--- src/rtl/adder_op_sequencer.sv ---
// adder_op_sequencer: two-operand entry sequencer for the 8-bit adder/display
// datapath. One switch bank and one step button load operand A, then operand B.
// The sum and carry are then computed and held for the hex decoders until a
// press or a hold timeout.
//
// Build option: define SEQ_ACCUM_CHAIN_EN for chained (running-sum) operation.
// With it, a press in SHOW feeds the sum back as operand A. Without it
// (default), a press in SHOW clears the datapath and returns to IDLE.

module adder_op_sequencer #(
  parameter int WIDTH       = 8,
  parameter int HOLD_CYCLES = 50_000_000
) (
  input  logic             clk,
  input  logic             areset,
  input  logic [WIDTH-1:0] in,
  input  logic             btn,
  input  logic             clr,
  output logic [WIDTH-1:0] a_out,
  output logic [WIDTH-1:0] b_out,
  output logic [WIDTH-1:0] sum,
  output logic             cout,
  output logic             result_valid,
  output logic [1:0]       state,
  output logic [3:0]       ovf_cnt
);

  typedef enum logic [1:0] {
    IDLE   = 2'b00,
    HAVE_A = 2'b01,
    HAVE_B = 2'b10,
    SHOW   = 2'b11
  } state_t;

  // The hold counter only has to reach HOLD_CYCLES-1.
  localparam int HOLD_W = (HOLD_CYCLES > 1) ? $clog2(HOLD_CYCLES) : 1;
  localparam logic [HOLD_W-1:0] HOLD_LAST =
    HOLD_W'((HOLD_CYCLES == 0) ? 0 : HOLD_CYCLES - 1);

  state_t            state_q;
  logic [HOLD_W-1:0] hold_cnt;
  logic              btn_s1;
  logic              btn_s2;
  logic              btn_prev;
  logic [1:0]        sync_fill;
  logic              press;
  logic              hold_done;
  logic [WIDTH:0]    add_full;

  // Button synchronizer and rising-edge detector.
  // btn_prev is forced high while the synchronizer fills after reset.
  // A button held through reset release therefore looks already pressed
  // and never produces a spurious press pulse.
  always_ff @(posedge clk or negedge areset) begin
    if (!areset) begin
      btn_s1    <= 1'b0;
      btn_s2    <= 1'b0;
      btn_prev  <= 1'b1;
      sync_fill <= 2'd0;
    end else begin
      // NOTE: non-blocking assignments let btn_s2 take the old btn_s1, forming a real two-stage chain.
      btn_s1 <= btn;
      btn_s2 <= btn_s1;
      if (sync_fill != 2'd2) begin
        sync_fill <= sync_fill + 2'd1;
        btn_prev  <= 1'b1;
      end else begin
        btn_prev  <= btn_s2;
      end
    end
  end

  assign press     = btn_s2 & ~btn_prev;
  assign hold_done = (HOLD_CYCLES != 0) && (hold_cnt == HOLD_LAST);
  assign add_full  = {1'b0, a_out} + {1'b0, b_out};
  assign state     = state_q;

  // Operand-entry FSM with registered datapath outputs; clr overrides everything.
  always_ff @(posedge clk or negedge areset) begin
    if (!areset) begin
      state_q      <= IDLE;
      a_out        <= '0;
      b_out        <= '0;
      sum          <= '0;
      cout         <= 1'b0;
      result_valid <= 1'b0;
      ovf_cnt      <= 4'd0;
      hold_cnt     <= '0;
    end else if (clr) begin
      state_q      <= IDLE;
      a_out        <= '0;
      b_out        <= '0;
      sum          <= '0;
      cout         <= 1'b0;
      result_valid <= 1'b0;
      ovf_cnt      <= 4'd0;
      hold_cnt     <= '0;
    end else begin
      case (state_q)
        IDLE: begin
          if (press) begin
            a_out   <= in;
            state_q <= HAVE_A;
          end
        end
        HAVE_A: begin
          if (press) begin
            b_out   <= in;
            state_q <= HAVE_B;
          end
        end
        HAVE_B: begin
          // Single compute cycle; any press landing here is ignored.
          {cout, sum}  <= add_full;
          result_valid <= 1'b1;
          if (add_full[WIDTH] && (ovf_cnt != 4'hF)) begin
            ovf_cnt <= ovf_cnt + 4'd1;
          end
          hold_cnt <= '0;
          state_q  <= SHOW;
        end
        SHOW: begin
          if (press) begin
`ifdef SEQ_ACCUM_CHAIN_EN
            a_out        <= sum;
            b_out        <= '0;
            sum          <= '0;
            cout         <= 1'b0;
            result_valid <= 1'b0;
            state_q      <= HAVE_A;
`else
            a_out        <= '0;
            b_out        <= '0;
            sum          <= '0;
            cout         <= 1'b0;
            result_valid <= 1'b0;
            state_q      <= IDLE;
`endif
          end else if (hold_done) begin
            a_out        <= '0;
            b_out        <= '0;
            sum          <= '0;
            cout         <= 1'b0;
            result_valid <= 1'b0;
            state_q      <= IDLE;
          end else if (HOLD_CYCLES != 0) begin
            hold_cnt <= hold_cnt + HOLD_W'(1);
          end
        end
        default: state_q <= IDLE;
      endcase
    end
  end

endmodule

--- config.mk ---
export PLATFORM = asap7
export DESIGN_NAME = adder_op_sequencer
export DESIGN_NICKNAME = d
export VERILOG_FILES = /design/src/rtl/adder_op_sequencer.sv
export SDC_FILE = /design/constraint.sdc
export NUM_CORES = 1
export LEC_CHECK = 0
export ABC_AREA = 1
export ABC_CLOCK_PERIOD_IN_PS = 480
export BUFFER_PORTS_ARGS = -buffer_cell BUFx2_ASAP7_75t_R
export CAP_MARGIN = 0
export CORE_ASPECT_RATIO = 1.75
export CORE_MARGIN = 1
export CORE_UTILIZATION = 55
export CORNER = WC
export CTS_CLUSTER_SIZE = 40
export DETAILED_ROUTE_END_ITERATION = 8
export GPL_ROUTABILITY_DRIVEN = 0
export GPL_TIMING_DRIVEN = 0
export HOLD_SLACK_MARGIN = 8.0
export MAX_ROUTING_LAYER = M5
export PLACE_DENSITY = 0.76
export SYNTH_ARGS = -nofsm -noshare
export SYNTH_HDL_FRONTEND = slang
export SYNTH_SLANG_ARGS = --single-unit
--- constraint.sdc ---
# times in ps, capacitances in fF
create_clock -name clk -period 480 [get_ports clk]
set_input_delay 24 -clock clk [delete_from_list [all_inputs] [get_ports clk]]
set_output_delay 24 -clock clk [all_outputs]
set_load 1 [all_outputs]
Word-level counts from Yosys, hierarchy flattened:

Cells that the tools add are included.

* output and inout bits: 32
* word-level logic and storage cells: 71
* register bits: 63
* input port bits: 12

* eq/ne operators: 11
* add/sub/neg operators: 4
* mux-type cells: 29
* reductions and logical operators: 13
* bitwise gates (word level): 2

Operators with widths (count)
* 26-bit 2-to-1 mux: 3
* 26-bit case mux with 2 select lines: 1
* 8-bit 2-to-1 mux: 6
* 8-bit case mux with 2 select lines: 3
* 26-bit by 1-bit adder with 26-bit output (second input constant): 1
* 26-bit equality test (second input constant): 1
* 4-bit 2-to-1 mux: 3
* 3-bit != test (second input constant): 4
* 3-bit AND reduction: 4
* 2-bit 2-to-1 mux: 5
* 8-bit by 8-bit adder with 9-bit output: 1
* 3-bit nonzero test: 3
* 4-bit != test (second input constant): 2
* 2-bit case mux with 4 select lines: 1
* 1-bit 2-to-1 mux: 5
* 4-bit by 1-bit adder with 4-bit output (second input constant): 1
* 2-bit equality test (second input constant): 2
* 1-bit case mux with 2 select lines: 2
* 2-bit AND reduction: 2
* 2-bit nonzero test: 2
* 2-bit by 1-bit adder with 2-bit output (second input constant): 1
* 2-bit by 1-bit equality test with 1-bit output (second input constant): 1
* 2-bit zero test: 1
* 2-bit != test (second input constant): 1
* other kinds (3): 3

Depth between registers and ports, before layout:

Gate-level depths: netlist of run 1.

* depth after elaboration: 5
* depth in mapped cells: 12
* depth with buffers taken out: 11

Worst setup path before layout of run 1:

Ideal clock, no wire load.

* path type: flip-flop to flip-flop
* start: register hold_cnt[0]
* end: register a_out[0]
* setup time: 36.1 ps
* data required time: 443.9 ps
* data arrival time: 429.3 ps
* setup slack: 14.6 ps
* buffers on the path: 0
* clock period less this slack: 465.4 ps
* stages on the path, launching flop included: 11
* cells stage by stage: DFFASRHQNx1 > NOR2x2 > NAND2x2 > NOR2x2 > INVx2 > NOR2x1 > AOI21x1 > INVx2 > OAI21x1 > OAI21x1 > NAND2x2

* word-level cells in the longest chain between the ends: 3

Ends and longest elaborated chain
* from (decl): line 41 `logic [HOLD_W-1:0] hold_cnt;`
* from (signal assigned): line 147 `hold_cnt <= hold_cnt + HOLD_W'(1);`
* 26-bit equality test: line 74 `assign hold_done = (HOLD_CYCLES != 0) && (hold_cnt == HOLD_LAST);`
* 4-bit != test (no source line)
* 3-bit AND reduction (no source line)
* to (signal assigned): line 102 `a_out <= in;`
* to (decl): line 19 `output logic [WIDTH-1:0] a_out,`

Every way passes these cells.
A chain may end at the register's enable or synchronous reset.

Final worst setup path of run 1:

* start: register state_q[0], in the netlist state[0]
* end: register b_out[4]

* word-level cells in the longest chain between the ends: 3
* elaborated cells on any way between the ends: 8
* classes of those cells: eq/ne (4); mux (2); reduce/logical (2)

Ends and longest elaborated chain
* from (decl): line 40 `state_t state_q;`
* from (signal assigned): line 81 `state_q <= IDLE;`
* from (signal assigned): line 90 `state_q <= IDLE;`
* from (signal assigned): line 103 `state_q <= HAVE_A;`
* 2-bit equality test or 2-bit by 1-bit equality test with 1-bit output (tied branches): line 99 `case (state_q)`
* 4-bit != test (no source line) (tied with other cells)
* 3-bit AND reduction (no source line) or 8-bit 2-to-1 mux (tied branches)
* to (signal assigned): line 108 `b_out <= in;`
* to (decl): line 20 `output logic [WIDTH-1:0] b_out,`

Several ways; a longest one is shown, not always the timed one.

==> impl_metrics.tcl, run 1 <==
set metrics [dict create \
    static-leakage-power_uw 0.851 \
    finalSetupViolCount 0 \
    cpPeakStageDelay_ps 124 \
    via_count 4563 \
    area_delta_synth_final_pct 22.4 \
    cp.required_ps 542 \
    wl_per_cell_um 1.60 \
    wl_um 1250 \
    yosysTopAreaCell "DFFASRHQNx1" \
    antennaDiodeCount 0 \
    finClkSkew_ps 7.77 \
    grt_pass1_vias 4505 \
    synth_top_area_share_pct 36.0 \
    crit_type "flip-flop to flip-flop" \
    start_util_pct 56.2 \
    seq_area_frac_synth_pct 36.0 \
    placeableCoreArea_sq_um 118 \
    arrival_ps 524 \
    drc 0 \
    grt-ovfl-total 0 \
    cts.clk_slew.worst_paths_ps 36 \
    endpoint_kind "flip-flop" \
    root_buffer "BUFx4" \
    numPortBuffers 42 \
    fp-row-count 53 \
    grt_max_degree 29 \
    cpMostUsedCell "INVx1" \
    vdd_drop_max_mv 1.59 \
    m2_length_um 388 \
    cts_tree "built" \
    crit_family "buffers and inverters" \
    synth_area_sq_um 66.4 \
    m3_wirelength_um 777 \
    synth_most_common_cell "INVx1" \
    grt_use_total_pct 12.1 \
    clock_sinks 63 \
    cp_cell_sequence "INVx1 > NOR2x1 > INVx1 > NAND3x1 > NAND2x1" \
    place_area_sq_um 75.9 \
    min_period_ps 462 \
    routed-wl-m4_um 56 \
    synthTopCellsByCount "80 x INVx1, 71 x OAI21x1, 64 x NAND2x1" \
    final_nets 681 \
    synthTopCellsByArea "DFFASRHQNx1 36%, OAI21x1 12%, NAND2x1 8.4%" \
    period_share_pct 96.3 \
    grt_pass1_wl_um 2070 \
    hp-class "primary input to async pin" \
    ys_async_sr_fraction_pct 100 \
    fin_cells 780 \
    ys_seq_elements 63 \
    tns_ps 0 \
    powerDensity_mw_per_mm2 4170 \
    whs_ps 21.0 \
    fin_util_pct 68.8 \
    maxCapViolCount 0 \
    first_pass_iters 3 \
    slew_headroom_pct 42.7 \
    dp_hpwl_um 1010 \
    tightest_slew_ps 183 \
    yosysWarnings 1 \
    crit_fanout 10 \
    clk_latency_ps 93 \
    fp.dieArea_sq_um 170 \
    rsz0062_at_grt "false" \
    die_h_um 16.5 \
    io_pins 44 \
    layout-drive-gt1-share_pct 30.3 \
    synth_cell_type_count 30 \
    cp-start-kind "flip-flop" \
    htreeDepth 3 \
    final_cell_area_sq_um 81.3 \
    synthFlopType "DFFASRHQNx1" \
    synthesis.instances 506 \
    post-place-cells 718 \
    cts_buffers 9 \
    clock.fmax_mhz 2160 \
    cts_buffer_depth 2 \
    via_per_inst 5.85 \
    avgSynthCellArea_sq_um 0.131 \
    drv_slew 0 \
    status "finished, final reports clean" \
    drt_iter0_drc 68 \
    hold_viol 0 \
    ant_nets 0 \
    critPathBufInv 2 \
    die_x_um 10.3 \
    critPathSlowestCell "DFFASRHQNx1" \
]
## state kept, by name (all words and copies together) (netlist names)
name and flops:
btn_s1 1, state 2, sum 8, btn_s2 1, result_valid 1, sync_fill 2
a_out 8, hold_cnt 26, btn_prev 1, ovf_cnt 4, b_out 8, cout 1
## logic make-up (layout without fill, tap and decap cells)
family / after synthesis / count (layout) / share of synthesized area, %
simple gates: 203 / 203 / 31.3
compound gates: 113 / 113 / 19.2
buf+inv: 103 / 209 / 8.08
flops: 63 / 63 / 36.0
xor+xnor: 20 / 20 / 4.83
fa+ha+maj: 3 / 3 / 0.593
other cells: 1 / 63 / 0.0658
## worst min-delay path: stages
cell,delay [ps]
BUFx2,19
BUFx2,23
BUFx2,23
BUFx3,21
BUFx2,53
## metrics by stage
stage / worst slack, ps / total power (uW)
CTS: 0.472 / 339
floorplan: 14.6 / 218
finish: 17.7 / 339
global placement: -30.3 / 246
global route: 0.893 / 353
detailed placement: -35.2 / 249
## power breakdown
part           switching (uW)  leakage (uW)  internal, uW
sequential               10.6         0.123          94.6
clock                    49.0        0.0270          37.3
combinational            87.0         0.701          60.0
## placed cells by master (no fill, tap or decap), types with 7 or more instances in the layout
cell type	instances
BUFx2	85
INVx1	79
OAI21x1	71
NAND2x1	64
DFFASRHQNx1	63
TIEHIx1	63
NOR2x1	48
AND2x2	26
NAND3x1	25
AOI21x1	18
XOR2x2	18
AO21x1	16
NAND2x2	12
INVx2	11
OR3x1	9
BUFx3	9
BUFx4	9
NOR2x2	7
## final timing paths
path | from | endpoint | slack [ps] | cells past startpoint
worst max-delay path | state[0] | b_out[4] | 18 | 5
worst min-delay path | areset | sum[2] | 21 | 5
worst max register to register | state[0] | b_out[4] | 18 | 5
worst min register to register | btn_s1 | btn_s2 | 71 | 1
max in group asynchronous | areset | hold_cnt[3] | 313 | 7
min in group clk | in[2] | b_out[2] | 27 | 5
## area by class of cell
cell class,count,area [sq um]
Tap cell,106,3.09
Buffer,11,1.12
Multi-Input combinational cell,339,37.3
Timing Repair Buffer,90,7.23
Inverter,92,4.27
Tie cell,63,2.76
Fill cell,658,36.9
Clock inverter,6,0.539
Sequential cell,63,23.9
Clock buffer,10,1.09
## layer usage
layer | global-route usage, % | part of all wire [%]
M2 | 16.4 | 31
M6 | - | 0
M4 | 1.53 | 4.5
M7 | - | 0
M5 | 2.53 | 2.2
M3 | 23.6 | 62
## what timing repair did
| item | 4_1_cts | 5_1_grt |
|---|---|---|
| hold endpoints to repair | 57 | 0 |
| setup buffers | 8 | 18 |
| gates resized for setup | 2 | 3 |
| pin swaps | 3 | 2 |
| hold buffers | 20 | 0 |
| endpoints found under the setup margin | 39 | 42 |
(Power assumes the default switching activity.)
==> run 2, diff against run 1 <==
--- a/config.mk
+++ b/config.mk
@@ -11,15 +11,16 @@
 export CAP_MARGIN = 0
 export CORE_ASPECT_RATIO = 1.75
 export CORE_MARGIN = 1
-export CORE_UTILIZATION = 55
+export CORE_UTILIZATION = 56
 export CORNER = WC
+export CTS_BUF_LIST = BUFx4_ASAP7_75t_R BUFx8_ASAP7_75t_R
 export CTS_CLUSTER_SIZE = 40
 export DETAILED_ROUTE_END_ITERATION = 8
 export GPL_ROUTABILITY_DRIVEN = 0
 export GPL_TIMING_DRIVEN = 0
 export HOLD_SLACK_MARGIN = 8.0
 export MAX_ROUTING_LAYER = M5
-export PLACE_DENSITY = 0.76
+export PLACE_DENSITY = 0.77
 export SYNTH_ARGS = -nofsm -noshare
 export SYNTH_HDL_FRONTEND = slang
 export SYNTH_SLANG_ARGS = --single-unit
==> impl_metrics.tcl, run 2 (synthesis results as in run 1) <==
set metrics [dict create \
    via_count 4555 \
    grt-ovfl-total 0 \
    clock.fmax_mhz 2150 \
    crit_type "flip-flop to flip-flop" \
    drt_iter0_drc 78 \
    final_cell_area_sq_um 81.0 \
    finClkSkew_ps 6.01 \
    ant_nets 0 \
    fill_cells 635 \
    crit_family "simple AND/OR/NAND/NOR gates" \
    switching_share_pct 43.3 \
    post-place-cells 718 \
    static-leakage-power_uw 0.849 \
    hold_viol 0 \
    tightest_slew_ps 186 \
    placeableCoreArea_sq_um 117 \
    fin_cells 778 \
    io_pins 44 \
    drc 0 \
    grt_use_total_pct 13.0 \
    largest_reg_flops 26 \
    intPower_uw 188 \
    m3_wirelength_um 791 \
    clock_sinks 63 \
    cp-start-kind "flip-flop" \
    vdd_drop_max_mv 1.30 \
    rsz0062_at_grt "true" \
    pwr-share-clk_pct 23.6 \
    critPathSlowestCell "DFFASRHQNx1" \
    powerDensity_mw_per_mm2 4100 \
    layout-drive-gt1-share_pct 30.1 \
    cp-startpoint "hold_cnt[6]" \
    wl_per_cell_um 1.63 \
    dp_hpwl_um 1020 \
    rr_startpoint "hold_cnt[6]" \
    htreeDepth 3 \
    cts_tree "built" \
    root_buffer "BUFx4" \
    arrival_ps 525 \
    die_x_um 10.2 \
    place_area_sq_um 75.9 \
    cts.clk_slew.worst_paths_ps 34 \
    m2_length_um 378 \
    numPortBuffers 42 \
    cpPeakStageDelay_ps 114 \
    wl_um 1270 \
    period_share_pct 96.7 \
    cp_cell_sequence "NOR2x1 > NAND2x1 > NOR2x2 > NAND2x2 > NOR2x1 > NAND2x1 > NAND2x1 > AO21x1 > OAI21x1" \
    largest_register "hold_cnt" \
    drv_slew 0 \
    routed-wl-m4_um 59 \
    crit_fanout 6 \
    status "finished, final reports clean" \
    cpMostUsedCell "NAND2x1" \
    clk_latency_ps 90 \
    p_seq_share_pct 31.7 \
    p_switching_uw 144 \
    fp-row-count 53 \
    hp-class "primary input to flip-flop" \
    endpoint_kind "flip-flop" \
    maxCapViolCount 0 \
    grt_pass1_wl_um 2100 \
    fp.dieArea_sq_um 168 \
    antennaDiodeCount 0 \
    cp.required_ps 540 \
    layout_commonest_cell "BUFx2" \
    cts_buffer_depth 2 \
    via_per_inst 5.85 \
    min_period_ps 464 \
    area_delta_synth_final_pct 21.9 \
    finalSetupViolCount 0 \
    comb_power_share_pct 44.6 \
    grt_max_degree 30 \
    critPathBufInv 0 \
    grt_pass1_vias 4668 \
    start_util_pct 56.9 \
    die_h_um 16.4 \
    tns_ps 0 \
    final_nets 679 \
    layout_common_cells "81 x BUFx2, 78 x INVx1, 71 x OAI21x1" \
    hold_path_startpoint "clr" \
    cts_buffers 9 \
    slew_headroom_pct 42.0 \
    fin_util_pct 69.4 \
    first_pass_iters 4 \
]
run 2: final timing paths:
path,endpoint,slack [ps],depth (start not counted)
worst max-delay path,hold_cnt[14],16,9
worst min-delay path,ovf_cnt[2],10,5
worst max register to register,hold_cnt[14],16,9
worst min register to register,btn_s2,69,1
max in group asynchronous,a_out[0],319,7
min in group asynchronous,a_out[2],22,5
run 2: repair_timing:
action	in CTS	in global routing
hold buffers	19	0
resized for setup	2	5
endpoints found under the hold margin	52	0
setup buffers	11	14
endpoints found under the setup margin	42	40
pin swaps	3	4
gates cloned	0	0
run 2: tightest hold or removal path: stages:
cell     delay, ps
BUFx2           19
BUFx3           35
AOI21x1         21
NAND2x1         17
NAND2x1         12
run 2: per-stage QoR:
step	hold WS (ps)	total power, uW	setup WS (ps)
final	10.2	332	15.9
after global routing	9.21	345	-3.20
after CTS	10.1	332	1.73
after detailed placement	24.1	249	-35.7
after global placement	30.9	246	-27.7
after floorplan	-18.8	218	14.6
run 2: power by group through the flow:
stage                     registers [uW]  logic (uW)  clock network, uW
after floorplan                      107         111                  0
after global placement               108         138                  0
after detailed placement             108         141                  0
after CTS                            105         147               79.0
after global routing                 106         156               82.4
final                                105         148               78.4
run 2: cell type report:
class | instances | area (sq um) | area share, %
plain buffers | 11 | 1.15 | 1.42
clock buffers | 10 | 1.02 | 1.26
clock inverters | 6 | 0.437 | 0.540
inverters | 92 | 4.30 | 5.31
multi-input cells | 339 | 37.3 | 46.0
flip-flops and latches | 63 | 23.9 | 29.5
well taps | 106 | 3.09 | 3.82
tie cells | 63 | 2.76 | 3.40
repair buffers | 88 | 7.12 | 8.78
run 2: layer usage:
metal / share of wire (%) / vias to the layer above / GRT usage (%)
M1: - / 1843 / -
M2: 30 / 2519 / 17.1
M3: 62 / 147 / 25.4
M4: 4.7 / 46 / 1.68
M5: 3.1 / 0 / 3.24
M6: 0 / 0 / -
M7: 0 / - / -
==> run 3, diff against run 2 <==
--- a/config.mk
+++ b/config.mk
@@ -6,12 +6,11 @@
 export NUM_CORES = 1
 export LEC_CHECK = 0
 export ABC_AREA = 1
-export ABC_CLOCK_PERIOD_IN_PS = 480
-export BUFFER_PORTS_ARGS = -buffer_cell BUFx2_ASAP7_75t_R
+export ABC_CLOCK_PERIOD_IN_PS = 500
+export BUFFER_PORTS_ARGS = -buffer_cell BUFx3_ASAP7_75t_R
 export CAP_MARGIN = 0
 export CORE_ASPECT_RATIO = 1.75
-export CORE_MARGIN = 1
-export CORE_UTILIZATION = 56
+export CORE_UTILIZATION = 62
 export CORNER = WC
 export CTS_BUF_LIST = BUFx4_ASAP7_75t_R BUFx8_ASAP7_75t_R
 export CTS_CLUSTER_SIZE = 40
@@ -20,7 +19,7 @@
 export GPL_TIMING_DRIVEN = 0
 export HOLD_SLACK_MARGIN = 8.0
 export MAX_ROUTING_LAYER = M5
-export PLACE_DENSITY = 0.77
+export PLACE_DENSITY = 0.81
 export SYNTH_ARGS = -nofsm -noshare
 export SYNTH_HDL_FRONTEND = slang
 export SYNTH_SLANG_ARGS = --single-unit
==> constraint.sdc (replaced) <==
# times in ps, capacitances in fF
create_clock -name clk -period 500 [get_ports clk]
set_input_delay 25 -clock clk [delete_from_list [all_inputs] [get_ports clk]]
set_output_delay 25 -clock clk [all_outputs]
set_load 1 [all_outputs]
==> impl_metrics.tcl, run 3 (synthesis results as in run 1) <==
set metrics [dict create \
    status "finished, final reports clean" \
    largest_register "hold_cnt" \
    r2r-end "b_out[5]" \
    multi_input_area_sq_um 37.2 \
    hold_viol 0 \
    hold_path_startpoint "clr" \
    tightest_slew_ps 183 \
    crit_type "flip-flop to flip-flop" \
    comb_power_share_pct 45.1 \
    grt_pass1_vias 4490 \
    via_per_inst 6.01 \
    cts.clk_slew.worst_paths_ps 34 \
    grt_max_degree 64 \
    p_seq_share_pct 30.9 \
    placeableCoreArea_sq_um 105 \
    numPortBuffers 42 \
    final_nets 669 \
    cp.required_ps 560 \
    layout-drive-gt1-share_pct 28.5 \
    min_period_ps 483 \
    crit_fanout 9 \
    place_area_sq_um 75.7 \
    clk_latency_ps 92 \
    period_share_pct 96.5 \
    cp-startpoint "hold_cnt[7]" \
    slew_headroom_pct 42.8 \
    htreeDepth 3 \
    start_util_pct 63.3 \
    hold_depth 5 \
    maxCapViolCount 0 \
    drt_iter0_drc 40 \
    fin_util_pct 76.7 \
    wl_per_cell_um 1.65 \
    finalSetupViolCount 0 \
    fill_cells 564 \
    rr_startpoint "hold_cnt[7]" \
    grt-ovfl-total 0 \
    first_pass_iters 4 \
    io_pins 44 \
    layout_common_cells "80 x INVx1, 71 x OAI21x1, 64 x NAND2x1" \
    rsz0062_at_grt "false" \
    static-leakage-power_uw 0.855 \
    ant_nets 0 \
    drv_slew 0 \
    layout_commonest_cell "INVx1" \
    pwr-share-clk_pct 24.0 \
    area_delta_synth_final_pct 21.1 \
    tns_ps 0 \
    vdd_drop_max_mv 1.80 \
    finClkSkew_ps 6.75 \
    grt_use_total_pct 13.6 \
    p_switching_uw 140 \
    cts_buffer_depth 2 \
    root_buffer "BUFx4" \
    hp-class "primary input to flip-flop" \
    via_count 4583 \
    antennaDiodeCount 0 \
    die_x_um 9.82 \
    wl_um 1260 \
    cts_tree "built" \
    regToRegSetupSlack_ps 17 \
    min_to "ovf_cnt[2]" \
    final_cell_area_sq_um 80.5 \
    seqCellArea_sq_um 23.9 \
    grt_pass1_wl_um 2070 \
    fp-row-count 50 \
    fp.dieArea_sq_um 154 \
    dp_hpwl_um 1000 \
    powerDensity_mw_per_mm2 4060 \
    clock_sinks 63 \
    reg2reg_depth 12 \
    arrival_ps 542 \
    cp-start-kind "flip-flop" \
    drc 0 \
    endpoint_kind "flip-flop" \
    die_h_um 15.7 \
    intPower_uw 186 \
    largest_reg_flops 26 \
    switching_share_pct 42.7 \
    cts_buffers 9 \
    clock.fmax_mhz 2070 \
]
## run 3: changes by cell type in the layout (fill, tap and decap cells not counted), moves of 2 or more
cell,delta
BUFx3,+40
BUFx2,-48
INVx2,-2
INVx1,+2
## run 3: stage by stage
step	cells	hold slack, ps	total power [uW]	worst slack [ps]
after floorplan	568	-17.8	209	34.6
after global placement	710	29.6	241	-4.09
after detailed placement	710	29.7	243	-13.7
after CTS	745	8.59	323	0.982
after global routing	762	11.0	338	1.69
final	762	10.3	327	17.4
## run 3: area by class of cell
cell class	instances	share of cell area (%)
plain buffers	11	1.40
clock buffers	10	1.36
clock inverters	6	0.525
inverters	92	5.29
multi-input cells	339	46.2
flip-flops and latches	63	29.7
well taps	100	3.62
tie cells	63	3.42
repair buffers	78	8.48
## run 3: worst max-delay path by stage
stage               end  slack (ps)  cells after the start
2_1_floorplan  a_out[0]          35                     10
5_1_grt        b_out[5]           2                     11
3_5_place_dp   a_out[2]         -14                     10
6_report       b_out[5]          17                     12
4_1_cts        a_out[2]           1                      8
3_3_place_gp   a_out[2]          -4                     10
## run 3: metal layers
metal	track usage [%]	wire length, um	vias up	share of wire [%]
M6	-	0	0	0
M4	1.83	64	42	5.1
M2	18.2	380	2539	30
M3	26.6	781	179	62
M5	2.79	31	0	2.5
M1	-	-	1823	-
M7	-	0	-	0
## run 3: critical path, stage by stage, from the launching register on
cell	delay [ps]
DFFASRHQNx1	123
INVx1	31
NOR2x1	22
NAND2x1	30
NOR2x2	21
INVx2	15
NOR2x1	16
AOI21x1	45
AOI21x1	29
BUFx6f	44
INVx5	27
OAI21x1	20
NAND2x1	24
## run 3: power by group through the flow
stage	clock network, uW	registers (uW)	logic [uW]
after detailed placement	0	104	140
after CTS	78.6	101	143
final	78.5	101	147
after global routing	82.2	102	154
after floorplan	0	102	107
after global placement	0	103	138
## run 3: timing repair
| item | CTS | global route |
|---|---|---|
| gates resized for setup | 0 | 2 |
| hold endpoints to repair | 82 | 19 |
| hold buffers | 16 | 3 |
| setup buffers | 3 | 12 |
| pin swaps | 2 | 1 |
| setup endpoints to repair | 18 | 30 |
